`src/rtl/accel_sample_ctrl.sv`:
```
// Sequencer/supervisor for the accelerometer SPI interface: reset control, round capture,
// block averaging with valid/ack handshake, and a watchdog that restarts a stalled interface.
module accel_sample_ctrl #(
    parameter int AVG_LOG2 = 2,
    parameter int TIMEOUT  = 4096,
    parameter int RST_HOLD = 8
) (
    input  logic        clk_SPI,
    input  logic        reset,
    input  logic        enable,
    input  logic        round_done,
    input  logic [11:0] x_in,
    input  logic [11:0] y_in,
    input  logic [11:0] z_in,
    output logic        spi_reset_n,
    output logic [11:0] x_avg,
    output logic [11:0] y_avg,
    output logic [11:0] z_avg,
    output logic        data_valid,
    input  logic        data_ack,
    output logic        overrun,
    output logic [7:0]  restarts,
    output logic [1:0]  ctrl_state
);

    localparam int AW = 12 + AVG_LOG2;
    localparam int NS = 1 << AVG_LOG2;
    localparam int CW = AVG_LOG2 + 1;
    localparam int WW = $clog2(TIMEOUT) + 1;
    localparam int HW = $clog2(RST_HOLD) + 1;

    typedef enum logic [1:0] {
        S_IDLE = 2'd0,
        S_HOLD = 2'd1,
        S_RUN  = 2'd2
    } state_t;

    state_t               r_state;
    state_t               w_next;
    logic [HW-1:0]        r_hold_cnt;
    logic [WW-1:0]        r_wd;
    logic [CW-1:0]        r_cnt;
    logic                 r_armed;
    logic                 r_rd_prev;
    logic                 r_spi_rst_n;
    logic                 r_valid;
    logic                 r_overrun;
    logic [7:0]           r_restarts;
    logic signed [AW-1:0] r_acc [3];
    logic [11:0]          r_avg [3];
    logic [11:0]          w_in  [3];

    logic w_capture;
    logic w_timeout;
    logic w_hold_entry;
    logic w_block_done;

    assign w_in[0] = x_in;
    assign w_in[1] = y_in;
    assign w_in[2] = z_in;

    // The first high level after the interface leaves reset carries no data, so a
    // capture needs a low level seen in RUN (armed) followed by a rising edge.
    assign w_capture    = (r_state == S_RUN) && round_done && !r_rd_prev && r_armed;
    assign w_block_done = (r_cnt == CW'(NS));
    assign w_hold_entry = (w_next == S_HOLD) && (r_state != S_HOLD);

    always_comb begin
        w_next    = r_state;
        w_timeout = 1'b0;
        case (r_state)
            S_IDLE: if (enable) w_next = S_HOLD;
            S_HOLD: if (r_hold_cnt == HW'(RST_HOLD - 1)) w_next = S_RUN;
            S_RUN: begin
                if ((r_wd == WW'(TIMEOUT - 1)) && !w_capture) begin
                    w_next    = S_HOLD;
                    w_timeout = 1'b1;
                end
            end
            default: w_next = S_IDLE;
        endcase
        if (!enable) begin
            w_next    = S_IDLE;
            w_timeout = 1'b0;
        end
    end

    always_ff @(posedge clk_SPI or negedge reset) begin
        if (!reset) begin
            r_state     <= S_IDLE;
            r_hold_cnt  <= '0;
            r_wd        <= '0;
            r_armed     <= 1'b0;
            r_rd_prev   <= 1'b0;
            r_spi_rst_n <= 1'b0;
            r_restarts  <= '0;
        end else begin
            r_state     <= w_next;
            r_rd_prev   <= round_done;
            r_spi_rst_n <= (w_next == S_RUN);

            if (w_hold_entry)              r_hold_cnt <= '0;
            else if (r_state == S_HOLD)    r_hold_cnt <= r_hold_cnt + HW'(1);

            if (w_hold_entry || w_capture) r_wd <= '0;
            else if (r_state == S_RUN)     r_wd <= r_wd + WW'(1);

            if (w_hold_entry)                        r_armed <= 1'b0;
            else if ((r_state == S_RUN) && !round_done) r_armed <= 1'b1;

            if (w_timeout && (r_restarts != 8'hFF)) r_restarts <= r_restarts + 8'd1;
        end
    end

    always_ff @(posedge clk_SPI or negedge reset) begin
        if (!reset) begin
            r_cnt <= '0;
            for (int i = 0; i < 3; i++) begin
                r_acc[i] <= '0;
                r_avg[i] <= '0;
            end
        end else begin
            if (w_hold_entry || w_block_done) begin
                r_cnt <= '0;
                for (int i = 0; i < 3; i++) r_acc[i] <= '0;
            end else if (w_capture) begin
                r_cnt <= r_cnt + CW'(1);
                for (int i = 0; i < 3; i++) r_acc[i] <= r_acc[i] + AW'($signed(w_in[i]));
            end
            // Arithmetic shift gives floor division for negative sums.
            if (w_block_done) begin
                for (int i = 0; i < 3; i++) r_avg[i] <= 12'(r_acc[i] >>> AVG_LOG2);
            end
        end
    end

    always_ff @(posedge clk_SPI or negedge reset) begin
        if (!reset) begin
            r_valid   <= 1'b0;
            r_overrun <= 1'b0;
        end else begin
            if (w_block_done)  r_valid <= 1'b1;
            else if (data_ack) r_valid <= 1'b0;

            if (w_block_done && r_valid && !data_ack) r_overrun <= 1'b1;
            else if (data_ack)                        r_overrun <= 1'b0;
        end
    end

    assign spi_reset_n = r_spi_rst_n;
    assign x_avg       = r_avg[0];
    assign y_avg       = r_avg[1];
    assign z_avg       = r_avg[2];
    assign data_valid  = r_valid;
    assign overrun     = r_overrun;
    assign restarts    = r_restarts;
    assign ctrl_state  = r_state;

endmodule

```
`config.mk`:
```
export PLATFORM = asap7
export DESIGN_NAME = accel_sample_ctrl
export DESIGN_NICKNAME = d
export VERILOG_FILES = /design/src/rtl/accel_sample_ctrl.sv
export SDC_FILE = /design/constraint.sdc
export NUM_CORES = 1
export LEC_CHECK = 0
export BUFFER_PORTS_ARGS = -buffer_cell BUFx4_ASAP7_75t_R
export CELL_PAD_IN_SITES_DETAIL_PLACEMENT = 2
export CELL_PAD_IN_SITES_GLOBAL_PLACEMENT = 2
export CORE_ASPECT_RATIO = 0.6
export CORE_MARGIN = 1.2
export CORE_UTILIZATION = 43
export CORNER = BC
export DETAILED_ROUTE_END_ITERATION = 12
export PLACE_DENSITY = 0.86
export RECOVER_POWER = 100
export SLEW_MARGIN = 20
export SYNTH_ARGS = -nofsm -noshare
export SYNTH_HDL_FRONTEND = slang
export SYNTH_SLANG_ARGS = --single-unit
```
`constraint.sdc`:
```
# times in ps, capacitances in fF
create_clock -name clk_SPI -period 630 [get_ports clk_SPI]
set_clock_uncertainty 15 [all_clocks]
set_input_delay 0 -clock clk_SPI [delete_from_list [all_inputs] [get_ports clk_SPI]]
set_output_delay 0 -clock clk_SPI [all_outputs]
set_load 2 [all_outputs]
```
==> qor.yml, run 1 <==
outcome:
  outcome: "completed"
sta:
  post-route-period-util_pct: 73.9
  maxSlewViolCount: 0
  clock.fmax_ghz: 2.15
  fin_setup_tns_ps: 0
  setup_viol: 0
  relSlewSlack_pct: 21.3
  tightest_slew_ps: 252
  fin_ws_ps: 164
  rsz0062_at_grt: "false"
  finalCriticalPeriod_ps: 466
  hold_violations: 0
synthesis:
  yosysSeqAreaShare_pct: 38.0
  yosysTopAreaCellShare_pct: 38.0
  synth-simple-area-share_pct: 22.9
  ys_warn_count: 1
  synthCells: 831
  synth_area_leaders: "DFFASRHQNx1 (38%), XNOR2x2 (6.2%), OA21x2 (5.8%)"
  synth_fa_ha_area_share_pct: 2.78
  netlist_top_cells_count: "INVx1 (119), DFFASRHQNx1 (112), NAND2x1 (67)"
  ys_seq_elements: 112
  yosys.area.top_type: "DFFASRHQNx1"
  synth-async-reset-ratio_pct: 100
  synth_ff_type: "DFFASRHQNx1"
  synth_comb_area_leader: "simple AND/OR/NAND/NOR gates"
  synth_most_common_cell: "INVx1"
  synth_cell_types: 43
  avgSynthCellArea_um2: 0.135
  synth_compound_area_share_pct: 21.2
  synthXorXnorAreaFrac_pct: 7.76
  netlist_area_um2: 112
final_layout:
  antenna_cells: 0
  nFillCells: 1770
  layout.nets: 1178
  syn2layout_area_growth_pct: 22.5
  drive_above_1_share_pct: 40.9
clocking:
  cts_sinks: 112
  cts-root-buf: "BUFx4"
  cts_setup_buffers: 0
  cts.htree.levels: 3
  cts_inserted_buffers: 9
  path_clk_slew_ps: 24
  clockBufferDepth: 2
  clock_latency_ps: 53
  tritoncts: "built"
drt:
  drc: 0
  vias_per_cell: 7.23
  ant_nets: 0
  first_pass_iters: 4
  vias: 8882
  wirelength_um: 2920
  initialDrtViolationCount: 153
  routedWlPerCell_um: 2.38
placement:
  pre_cts_slack_ps: 265
  dpl.hpwl_um: 1880
  port_buffers: 89
  globalplace.congestion: 0.547
floorplan:
  die_x_um: 23.2
  initial_core_util_pct: 44.4
  die_area_um2: 346
  core-area_um2: 252
  row_count: 45
  die_h_um: 14.9
  pin_count: 90
pwr:
  seqPwrFrac_pct: 38.1
  power_frac_comb_pct: 32.0
  switching_share_pct: 32.6
  power_switching_w: 0.000187
  vdd.ir_drop.worst_mv: 1.55
  intPower_w: 0.000387
  power.density_nw_per_um2: 4190
  p_clk_share_pct: 29.9
  p_leak_nw: 80.2
critical_path:
  critical_path.cell_chain: "INVx1 -> AND5x1 -> BUFx2 -> NOR3x1 -> OA211x2 -> NOR2x1 -> AND2x2 -> OAI21x1 -> BUFx2 -> NAND2x1"
  end_kind: "register"
  worstPathMaxFanout: 41
  critPathLaunchType: "register"
  worst-setup-path-type: "reg2reg"
  max_stage_delay_ps: 104
  arrival_ps: 491
  crit_required_ps: 655
  cp_common_cell: "BUFx2"
  crit_slowest_cell: "NOR2x1"
global_route:
  grt_first_pass_wirelength_um: 4590
  grt_pass1_vias: 8606
  grt_usage_pct: 10.3
  overflow: 0
  grt_max_degree: 75
flow_run:
  maxCapViolations: 0
min_path:
  hold_path_class: "in2reg"
-- flip-flops by register name, summed over array words and instances, names as in the netlist --
signal       cells
ctrl_state       1
data_valid       1
overrun          1
r_acc           42
r_armed          1
r_cnt            3
r_hold_cnt       4
r_rd_prev        1
r_wd            13
restarts         8
spi_reset_n      1
x_avg           12
y_avg           12
z_avg           12
-- cell type report --
cell class	instances	area [um^2]	area share, %
flip-flops and latches	112	42.5	31.0
multi-input cells	560	61.0	44.6
well taps	90	2.62	1.92
clock buffers	14	1.91	1.39
clock inverters	2	0.190	0.138
repair buffers	219	18.6	13.6
inverters	120	5.25	3.83
tie cells	112	4.90	3.58
-- metal layers --
layer / global-route usage [%] / wire length, um / vias up / part of all wire [%]
M6: 0 / 0 / 0 / 0
M1: - / - / 3283 / -
M5: 1.72 / 53 / 0 / 1.8
M3: 19.9 / 1380 / 393 / 47
M7: 0 / 0 / - / 0
M4: 3.09 / 220 / 71 / 7.5
M2: 25.3 / 1260 / 5135 / 43
-- cell families (layout without fill, tap and decap cells) --
| group | Yosys count | after routing |
|---|---|---|
| adder cells (fa/ha/maj) | 22 | 22 |
| other | 1 | 112 |
| flip-flops | 112 | 112 |
| AO/OA/AOI/OAI | 204 | 204 |
| XOR/XNOR | 54 | 54 |
| buffers and inverters | 158 | 355 |
| AND/OR/NAND/NOR | 280 | 280 |
-- final timing paths --
path	from	end	slack, ps	depth (start not counted)
max in group asynchronous	reset	y_avg[2]	489	7
worst min register to register	restarts[7]	restarts[7]	25	1
worst max register to register	spi_reset_n	r_acc[39]	164	10
min in group asynchronous	reset	r_acc[27]	16	6
worst min-delay path	y_in[11]	r_acc[27]	3	7
worst max-delay path	spi_reset_n	r_acc[39]	164	10
-- cell usage in the layout (no fill, tap or decap), types with 12 or more instances in the layout --
master         n
AND3x1        58
INVx1        120
NOR2x1        13
BUFx2        129
DFFASRHQNx1  112
AOI21x1       12
OAI21x1       45
AO21x1        31
NAND2x1       67
OR3x1         52
OA211x2       22
MAJx2         19
XNOR2x2       43
OA21x2        63
OR2x2         18
AND2x2        40
TIEHIx1      112
BUFx4         99
-- power groups by stage --
stage / sequential [W] / clock, W / combinational [W]
after floorplan: 0.000223 / 0 / 0.0000967
after global placement: 0.000224 / 0 / 0.000166
after detailed placement: 0.000224 / 0 / 0.000167
after CTS: 0.000218 / 0.000173 / 0.000184
after global routing: 0.000220 / 0.000181 / 0.000193
final: 0.000219 / 0.000171 / 0.000184
-- what timing repair did --
| action | in CTS | in global routing |
|---|---|---|
| setup endpoints to repair | 0 | 0 |
| endpoints found under the hold margin | 178 | 5 |
| hold buffers | 126 | 1 |
-- metrics by stage --
| stage | util [%] | instance area (um^2) | hold slack (ps) | total power [W] | cells |
|---|---|---|---|---|---|
| final | 54.4 | 137 | 3.19 | 0.000574 | 1229 |
| after global routing | 54.4 | 137 | 1.35 | 0.000594 | 1229 |
| after CTS | 54.5 | 137 | 0.796 | 0.000576 | 1228 |
| after detailed placement | 49.9 | 126 | -5.99 | 0.000392 | 1086 |
| after global placement | 49.9 | 126 | -6.13 | 0.000390 | 1086 |
| after floorplan | - | 117 | -31.9 | 0.000320 | 942 |
-- worst max-delay path, delay by kind of cell (launching register included) --
family / cells / cell delay, ps
flops: 1 / 65
compound gates: 2 / 53
simple gates: 5 / 212
buf+inv: 3 / 95
(Power assumes the default switching activity.)
==> inputs of run 2 (changes only) <==
--- a/config.mk
+++ b/config.mk
@@ -10,10 +10,10 @@
 export CELL_PAD_IN_SITES_GLOBAL_PLACEMENT = 2
 export CORE_ASPECT_RATIO = 0.6
 export CORE_MARGIN = 1.2
-export CORE_UTILIZATION = 43
+export CORE_UTILIZATION = 36
 export CORNER = BC
 export DETAILED_ROUTE_END_ITERATION = 12
-export PLACE_DENSITY = 0.86
+export PLACE_DENSITY = 0.77
 export RECOVER_POWER = 100
 export SLEW_MARGIN = 20
 export SYNTH_ARGS = -nofsm -noshare
==> constraint.sdc (replaced) <==
# times in ps, capacitances in fF
create_clock -name clk_SPI -period 390 [get_ports clk_SPI]
set_clock_uncertainty 15 [all_clocks]
set_input_delay 0 -clock clk_SPI [delete_from_list [all_inputs] [get_ports clk_SPI]]
set_output_delay 0 -clock clk_SPI [all_outputs]
set_load 2 [all_outputs]
==> run 2 against run 1 <==
Net effect:
- clock-buffer cell count down 4
- critical path depth down 6
- sequential share of layout area rose by 0.32 points
- power is 64% higher
- setup slack got worse by 120 ps
- cell count is 1.9% lower
- via count shrank 4.9%
- sequential power rose by 62%
- largest cell class unchanged
- highest routed layer unchanged
==> qor.yml, run 2 (synthesis results as in run 1) <==
placement:
  globalplace.congestion: 0.556  # +1.7%
  post-place-cells: 1096  # +0.92%
  port_buffers: 89  # unchanged
  dpl.hpwl_um: 1860  # -0.70%
  place_area_um2: 126  # +0.34%
sta:
  post-route-period-util_pct: 88.3  # +14 points
  hold_violations: 0  # unchanged
  rsz0062_at_grt: "false"
  fin_setup_tns_ps: 0  # unchanged
  clock.fmax_ghz: 2.90  # +35%
  tightest_slew_ps: 222  # -29.4 ps
  fin_hold_ws_ps: 2.51  # -0.677 ps
  relSlewSlack_pct: 30.5  # +9.2 points
  maxSlewViolCount: 0  # unchanged
  setup_viol: 0  # unchanged
  finalCriticalPeriod_ps: 344  # -121 ps
final_layout:
  final_common_cell: "INVx1"
  regArea_um2: 42.5  # unchanged
  final_cells: 1206  # -1.9%
  multi_input_area_um2: 61.0  # about the same
  post-route-util_pct: 45.2  # -9.2 points
  drive_above_1_share_pct: 39.4  # -1.6 points
  reg_top3: "r_acc (42), r_wd (13)"
  antenna_cells: 0  # unchanged
  layout.nets: 1147  # -2.6%
  regMostFlops: "r_acc"
  stdcell_area_um2: 136  # -1.0%
  final_cell_mix: "INVx1 (120), DFFASRHQNx1 (112), TIEHIx1 (112), BUFx2 (98), BUFx4 (89)"
  largest_reg_flops: 42  # unchanged
  syn2layout_area_growth_pct: 21.3
  nFillCells: 1945  # +9.9%
pwr:
  seqPwrFrac_pct: 37.6  # -0.5 points
  power.density_nw_per_um2: 6940  # +66%
  vdd.ir_drop.worst_mv: 2.29  # +48%
  intPower_w: 0.000622  # +61%
  p_clk_share_pct: 31.9  # +2.0 points
  p_leak_nw: 78.8  # -1.7%
  power_switching_w: 0.000319  # +70%
  power_frac_comb_pct: 30.5  # -1.5 points
  switching_share_pct: 33.9  # +1.3 points
global_route:
  grt_usage_pct: 7.99  # -2.3 points
  grt_first_pass_wirelength_um: 4190  # -8.5%
  overflow: 0  # unchanged
  grt_pass1_vias: 8023  # -6.8%
  grt_max_degree: 59  # -21%
clocking:
  tritoncts: "built"
  cts_inserted_buffers: 9  # unchanged
  clockBufferDepth: 2  # unchanged
  cts.htree.levels: 3  # unchanged
  clock_latency_ps: 47  # -6 ps
  cts-root-buf: "BUFx8"
  path_clk_slew_ps: 19  # -5 ps
  ctsResizeCount: 0
  cts_setup_buffers: 0  # unchanged
  cts_sinks: 112  # unchanged
drt:
  initialDrtViolationCount: 158  # +3.3%
  drc: 0  # unchanged
  wirelength_um: 2640  # -9.7%
  vias: 8444  # -4.9%
  routedWlPerCell_um: 2.18  # -8.0%
  vias_per_cell: 7.00  # -3.1%
  ant_nets: 0  # unchanged
  first_pass_iters: 3  # -1
floorplan:
  pin_count: 90  # unchanged
  initial_core_util_pct: 37.2  # -7.1 points
  die_h_um: 16.0  # +7.8%
  die_area_um2: 404  # +17%
  core-area_um2: 300  # +19%
  die_x_um: 25.1  # +8.3%
  row_count: 49  # +8.9%
critical_path:
  regToRegStartpoint: "r_cnt[2]"
  worstPathMaxFanout: 41  # unchanged
  end_kind: "register"
  crit_path_start: "r_cnt[2]"
  critPathLaunchType: "register"
  worst-setup-path-type: "reg2reg"
  crit_required_ps: 415  # -240 ps
  arrival_ps: 369  # -122 ps
outcome:
  outcome: "completed"
flow_run:
  maxCapViolations: 0  # unchanged
min_path:
  min_from: "x_in[10]"
  hold_path_class: "in2reg"
run 2: power by group through the flow:
| stage | Sequential, W | Combinational (W) | Clock [W] |
|---|---|---|---|
| 2_1_floorplan | 0.000360 | 0.000156 | 0 |
| 3_3_place_gp | 0.000361 | 0.000269 | 0 |
| 3_5_place_dp | 0.000362 | 0.000270 | 0 |
| 4_1_cts | 0.000354 | 0.000291 | 0.000306 |
| 5_1_grt | 0.000356 | 0.000303 | 0.000319 |
| 6_report | 0.000354 | 0.000287 | 0.000300 |
run 2: layout make-up:
class	instances	area share, %
flip-flops and latches	112	31.3
well taps	98	2.11
clock inverters	6	0.753
inverters	120	3.87
repair buffers	188	12.0
multi-input cells	560	45.0
clock buffers	10	1.29
tie cells	112	3.61
run 2: routing by layer:
layer	vias to the layer above	global-route usage, %	wire, um
M7	-	0	0
M6	0	0	0
M5	0	1.70	68
M4	74	2.28	137
M3	301	14.6	1180
M2	4847	20.5	1250
M1	3222	-	-
run 2: metrics by stage:
step / worst slack [ps] / total power, W
floorplan: 121 / 0.000516
global placement: 54.8 / 0.000631
detailed placement: 50.7 / 0.000632
CTS: 46.9 / 0.000951
global route: 26.4 / 0.000977
finish: 45.7 / 0.000941
run 2: final timing paths:
| kind | endpoint | slack, ps | cells after the start |
|---|---|---|---|
| max | r_acc[17] | 46 | 4 |
| min | r_acc[38] | 3 | 6 |
| max reg2reg | r_acc[17] | 46 | 4 |
| min reg2reg | restarts[7] | 25 | 1 |
| max in group asynchronous | r_acc[22] | 270 | 6 |
| min in group asynchronous | data_valid | 8 | 6 |
run 2: what timing repair did:
item / 4_1_cts / 5_1_grt
hold endpoints to repair: 153 / 0
setup endpoints to repair: 0 / 0
hold buffers: 94 / 0
run 2: critical path, cell delays in order, from the launching register on:
cell and delay [ps]:
DFFASRHQNx1 48, INVx1 16, AND3x1 98, NOR2x2 97, OA211x2 59
==> inputs of run 3 (changes only) <==
--- a/config.mk
+++ b/config.mk
@@ -13,8 +13,10 @@
 export CORE_UTILIZATION = 36
 export CORNER = BC
 export DETAILED_ROUTE_END_ITERATION = 12
+export GPL_TIMING_DRIVEN = 0
 export PLACE_DENSITY = 0.77
 export RECOVER_POWER = 100
+export REMOVE_ABC_BUFFERS = 1
 export SLEW_MARGIN = 20
 export SYNTH_ARGS = -nofsm -noshare
 export SYNTH_HDL_FRONTEND = slang
==> run 3 against run 2 <==
Net effect:
- combinational power about the same
- critical path depth up 4
- clock power hardly changed
- cell area hardly changed
- setup slack got worse by 21 ps
- cell count decreased by 0.41%
- largest cell class unchanged
- fmax shrank 5.7%
- register-to-register slack got worse by 21 ps
==> qor.yml, run 3 (synthesis results as in run 1) <==
outcome:
  outcome: "completed"
global_route:
  grt_max_degree: 96  # +63%
  overflow: 0  # unchanged
  grt_pass1_vias: 8151  # +1.6%
  grt_usage_pct: 7.89  # -0.11 points
  grt_first_pass_wirelength_um: 4150  # -1.1%
final_layout:
  regMostFlops: "r_acc"
  layout.nets: 1142  # -0.44%
  reg_top3: "r_acc (42), r_wd (13)"
  drive_above_1_share_pct: 39.3  # -0.094 points
  final_cell_mix: "INVx1 (119), DFFASRHQNx1 (112), TIEHIx1 (112), BUFx2 (93), BUFx4 (89)"
  final_common_cell: "INVx1"
  syn2layout_area_growth_pct: 21.2  # about the same
  final_cells: 1201  # -0.41%
  antenna_cells: 0  # unchanged
  largest_reg_flops: 42  # unchanged
drt:
  wl_m3_um: 1200  # +1.9%
  routedWlPerCell_um: 2.20  # +0.72%
  wl_m4_um: 152  # +11%
  vias_per_cell: 7.02  # +0.32%
  wl_m2_um: 1210  # -2.9%
  initialDrtViolationCount: 171  # +8.2%
  top_layer: "M5"
  first_pass_iters: 4  # +1
  ant_nets: 0  # unchanged
  drc: 0  # unchanged
  wirelength_um: 2640  # +0.30%
  vias: 8436  # -0.095%
pwr:
  finalPower_w: 0.000940  # about the same
  vdd.ir_drop.worst_mv: 2.47  # +8.1%
  p_leak_nw: 79.4  # +0.71%
  power.density_nw_per_um2: 6940  # about the same
critical_path:
  critPathLaunchType: "register"
  crit_slowest_cell: "AND5x2"
  regToRegStartpoint: "spi_reset_n"
  end_kind: "register"
  worst-setup-path-type: "reg2reg"
  r2r_slack_ps: 25  # -21 ps
  arrival_ps: 381  # +12 ps
  r2r_cells: 8  # +4
  r2r_end: "r_acc[39]"
  cp_num_buf_inv: 1  # unchanged
  max_stage_delay_ps: 70  # -28 ps
  critical_path.cell_chain: "INVx2 -> AND5x2 -> NOR3x1 -> OA211x2 -> NOR2x2 -> AND2x2 -> OAI21x1 -> NAND2x1"
  cp_top_family: "simple AND/OR/NAND/NOR gates"
  worstPathMaxFanout: 30  # -27%
  crit_required_ps: 406  # -9 ps
sta:
  setup_viol: 0  # unchanged
  maxSlewViolCount: 0  # unchanged
  post-route-period-util_pct: 93.6  # +5.4 points
  fin_hold_ws_ps: 2.05  # -0.458 ps
  tightest_slew_ps: 200  # -22.4 ps
  clock.fmax_ghz: 2.74  # -5.7%
  rsz0062_at_grt: "false"
  relSlewSlack_pct: 37.5  # +7.0 points
  fin_ws_ps: 24.8  # -20.9 ps
  finalCriticalPeriod_ps: 365  # +20.9 ps
  hold_violations: 0  # unchanged
flow_run:
  maxCapViolations: 0  # unchanged
placement:
  globalplace.congestion: 0.527  # -5.2%
  port_buffers: 89  # unchanged
  pre_cts_slack_ps: -56.7  # -107 ps
  post-place-cells: 1095  # -0.091%
  dpl.hpwl_um: 1830  # -1.8%
floorplan:
  die_area_um2: 404  # unchanged
  pin_count: 90  # unchanged
  initial_core_util_pct: 37.2  # unchanged
  die_h_um: 16.0  # unchanged
  die_x_um: 25.1  # unchanged
  row_count: 49  # unchanged
  core-area_um2: 300  # unchanged
clocking:
  path_clk_slew_ps: 18  # about the same
  clockBufferDepth: 2  # unchanged
  cts_sinks: 112  # unchanged
  cts-root-buf: "BUFx8"
  clock_latency_ps: 46  # about the same
  cts.htree.levels: 3  # unchanged
  cts_inserted_buffers: 9  # unchanged
  tritoncts: "built"
min_path:
  min_from: "x_in[1]"
  hold_end: "r_acc[29]"
  hold_path_class: "in2reg"
  min_path_cells: 5  # -1
## run 3: what timing repair did
| action | 4_1_cts | 5_1_grt |
|---|---|---|
| gates cloned | 0 | 1 |
| endpoints found under the setup margin | 40 | 16 |
| hold buffers | 85 | 2 |
| gates resized for setup | 1 | 1 |
| hold endpoints to repair | 162 | 30 |
| pin swaps | 0 | 1 |
| setup buffers | 0 | 0 |
## run 3: worst register-to-register path: stages (launching register included)
cell	delay (ps)
DFFASRHQNx1	64
INVx2	23
AND5x2	70
NOR3x1	38
OA211x2	48
NOR2x2	37
AND2x2	38
OAI21x1	9
NAND2x1	8
## run 3: where the power goes
part / internal, W / switching [W] / leakage [nW]
registers: 0.000339 / 0.0000150 / 11.7
logic: 0.000153 / 0.000133 / 65.7
clock network: 0.000134 / 0.000165 / 1.98
total: 0.000627 / 0.000313 / 79.4
## run 3: final cells by class
cell class / count / area, um^2
Tap cell: 98 / 2.86
Fill cell: 1941 / 165
Clock inverter: 5 / 0.656
Tie cell: 112 / 4.90
Inverter: 120 / 5.26
Clock buffer: 11 / 1.88
Sequential cell: 112 / 42.5
Multi-Input combinational cell: 561 / 61.3
Timing Repair Buffer: 182 / 16.1
## run 3: how the worst max path moves through the flow
stage,slack (ps),from,endpoint,cells past startpoint
2_1_floorplan,-49,r_cnt[2],r_acc[15],4
3_3_place_gp,-168,r_cnt[2],r_acc[1],4
3_5_place_dp,-57,spi_reset_n,r_acc[39],8
4_1_cts,3,spi_reset_n,r_acc[39],8
5_1_grt,7,spi_reset_n,r_acc[39],8
6_report,25,spi_reset_n,r_acc[39],8
## run 3: layer usage
| metal | up-vias | global-route usage, % |
|---|---|---|
| M7 | - | 0 |
| M6 | 0 | 0 |
| M5 | 0 | 1.60 |
| M4 | 81 | 2.71 |
| M3 | 283 | 14.7 |
| M2 | 4858 | 19.5 |
| M1 | 3214 | - |
## run 3: per-stage QoR
step / utilization (%) / area (um^2) / TNS [ps]
2_1_floorplan: - / 114 / -875
3_3_place_gp: 41.9 / 126 / -5259
3_5_place_dp: 42.3 / 127 / -1647
4_1_cts: 45.3 / 136 / 0
5_1_grt: 45.1 / 135 / 0
6_report: 45.1 / 135 / 0
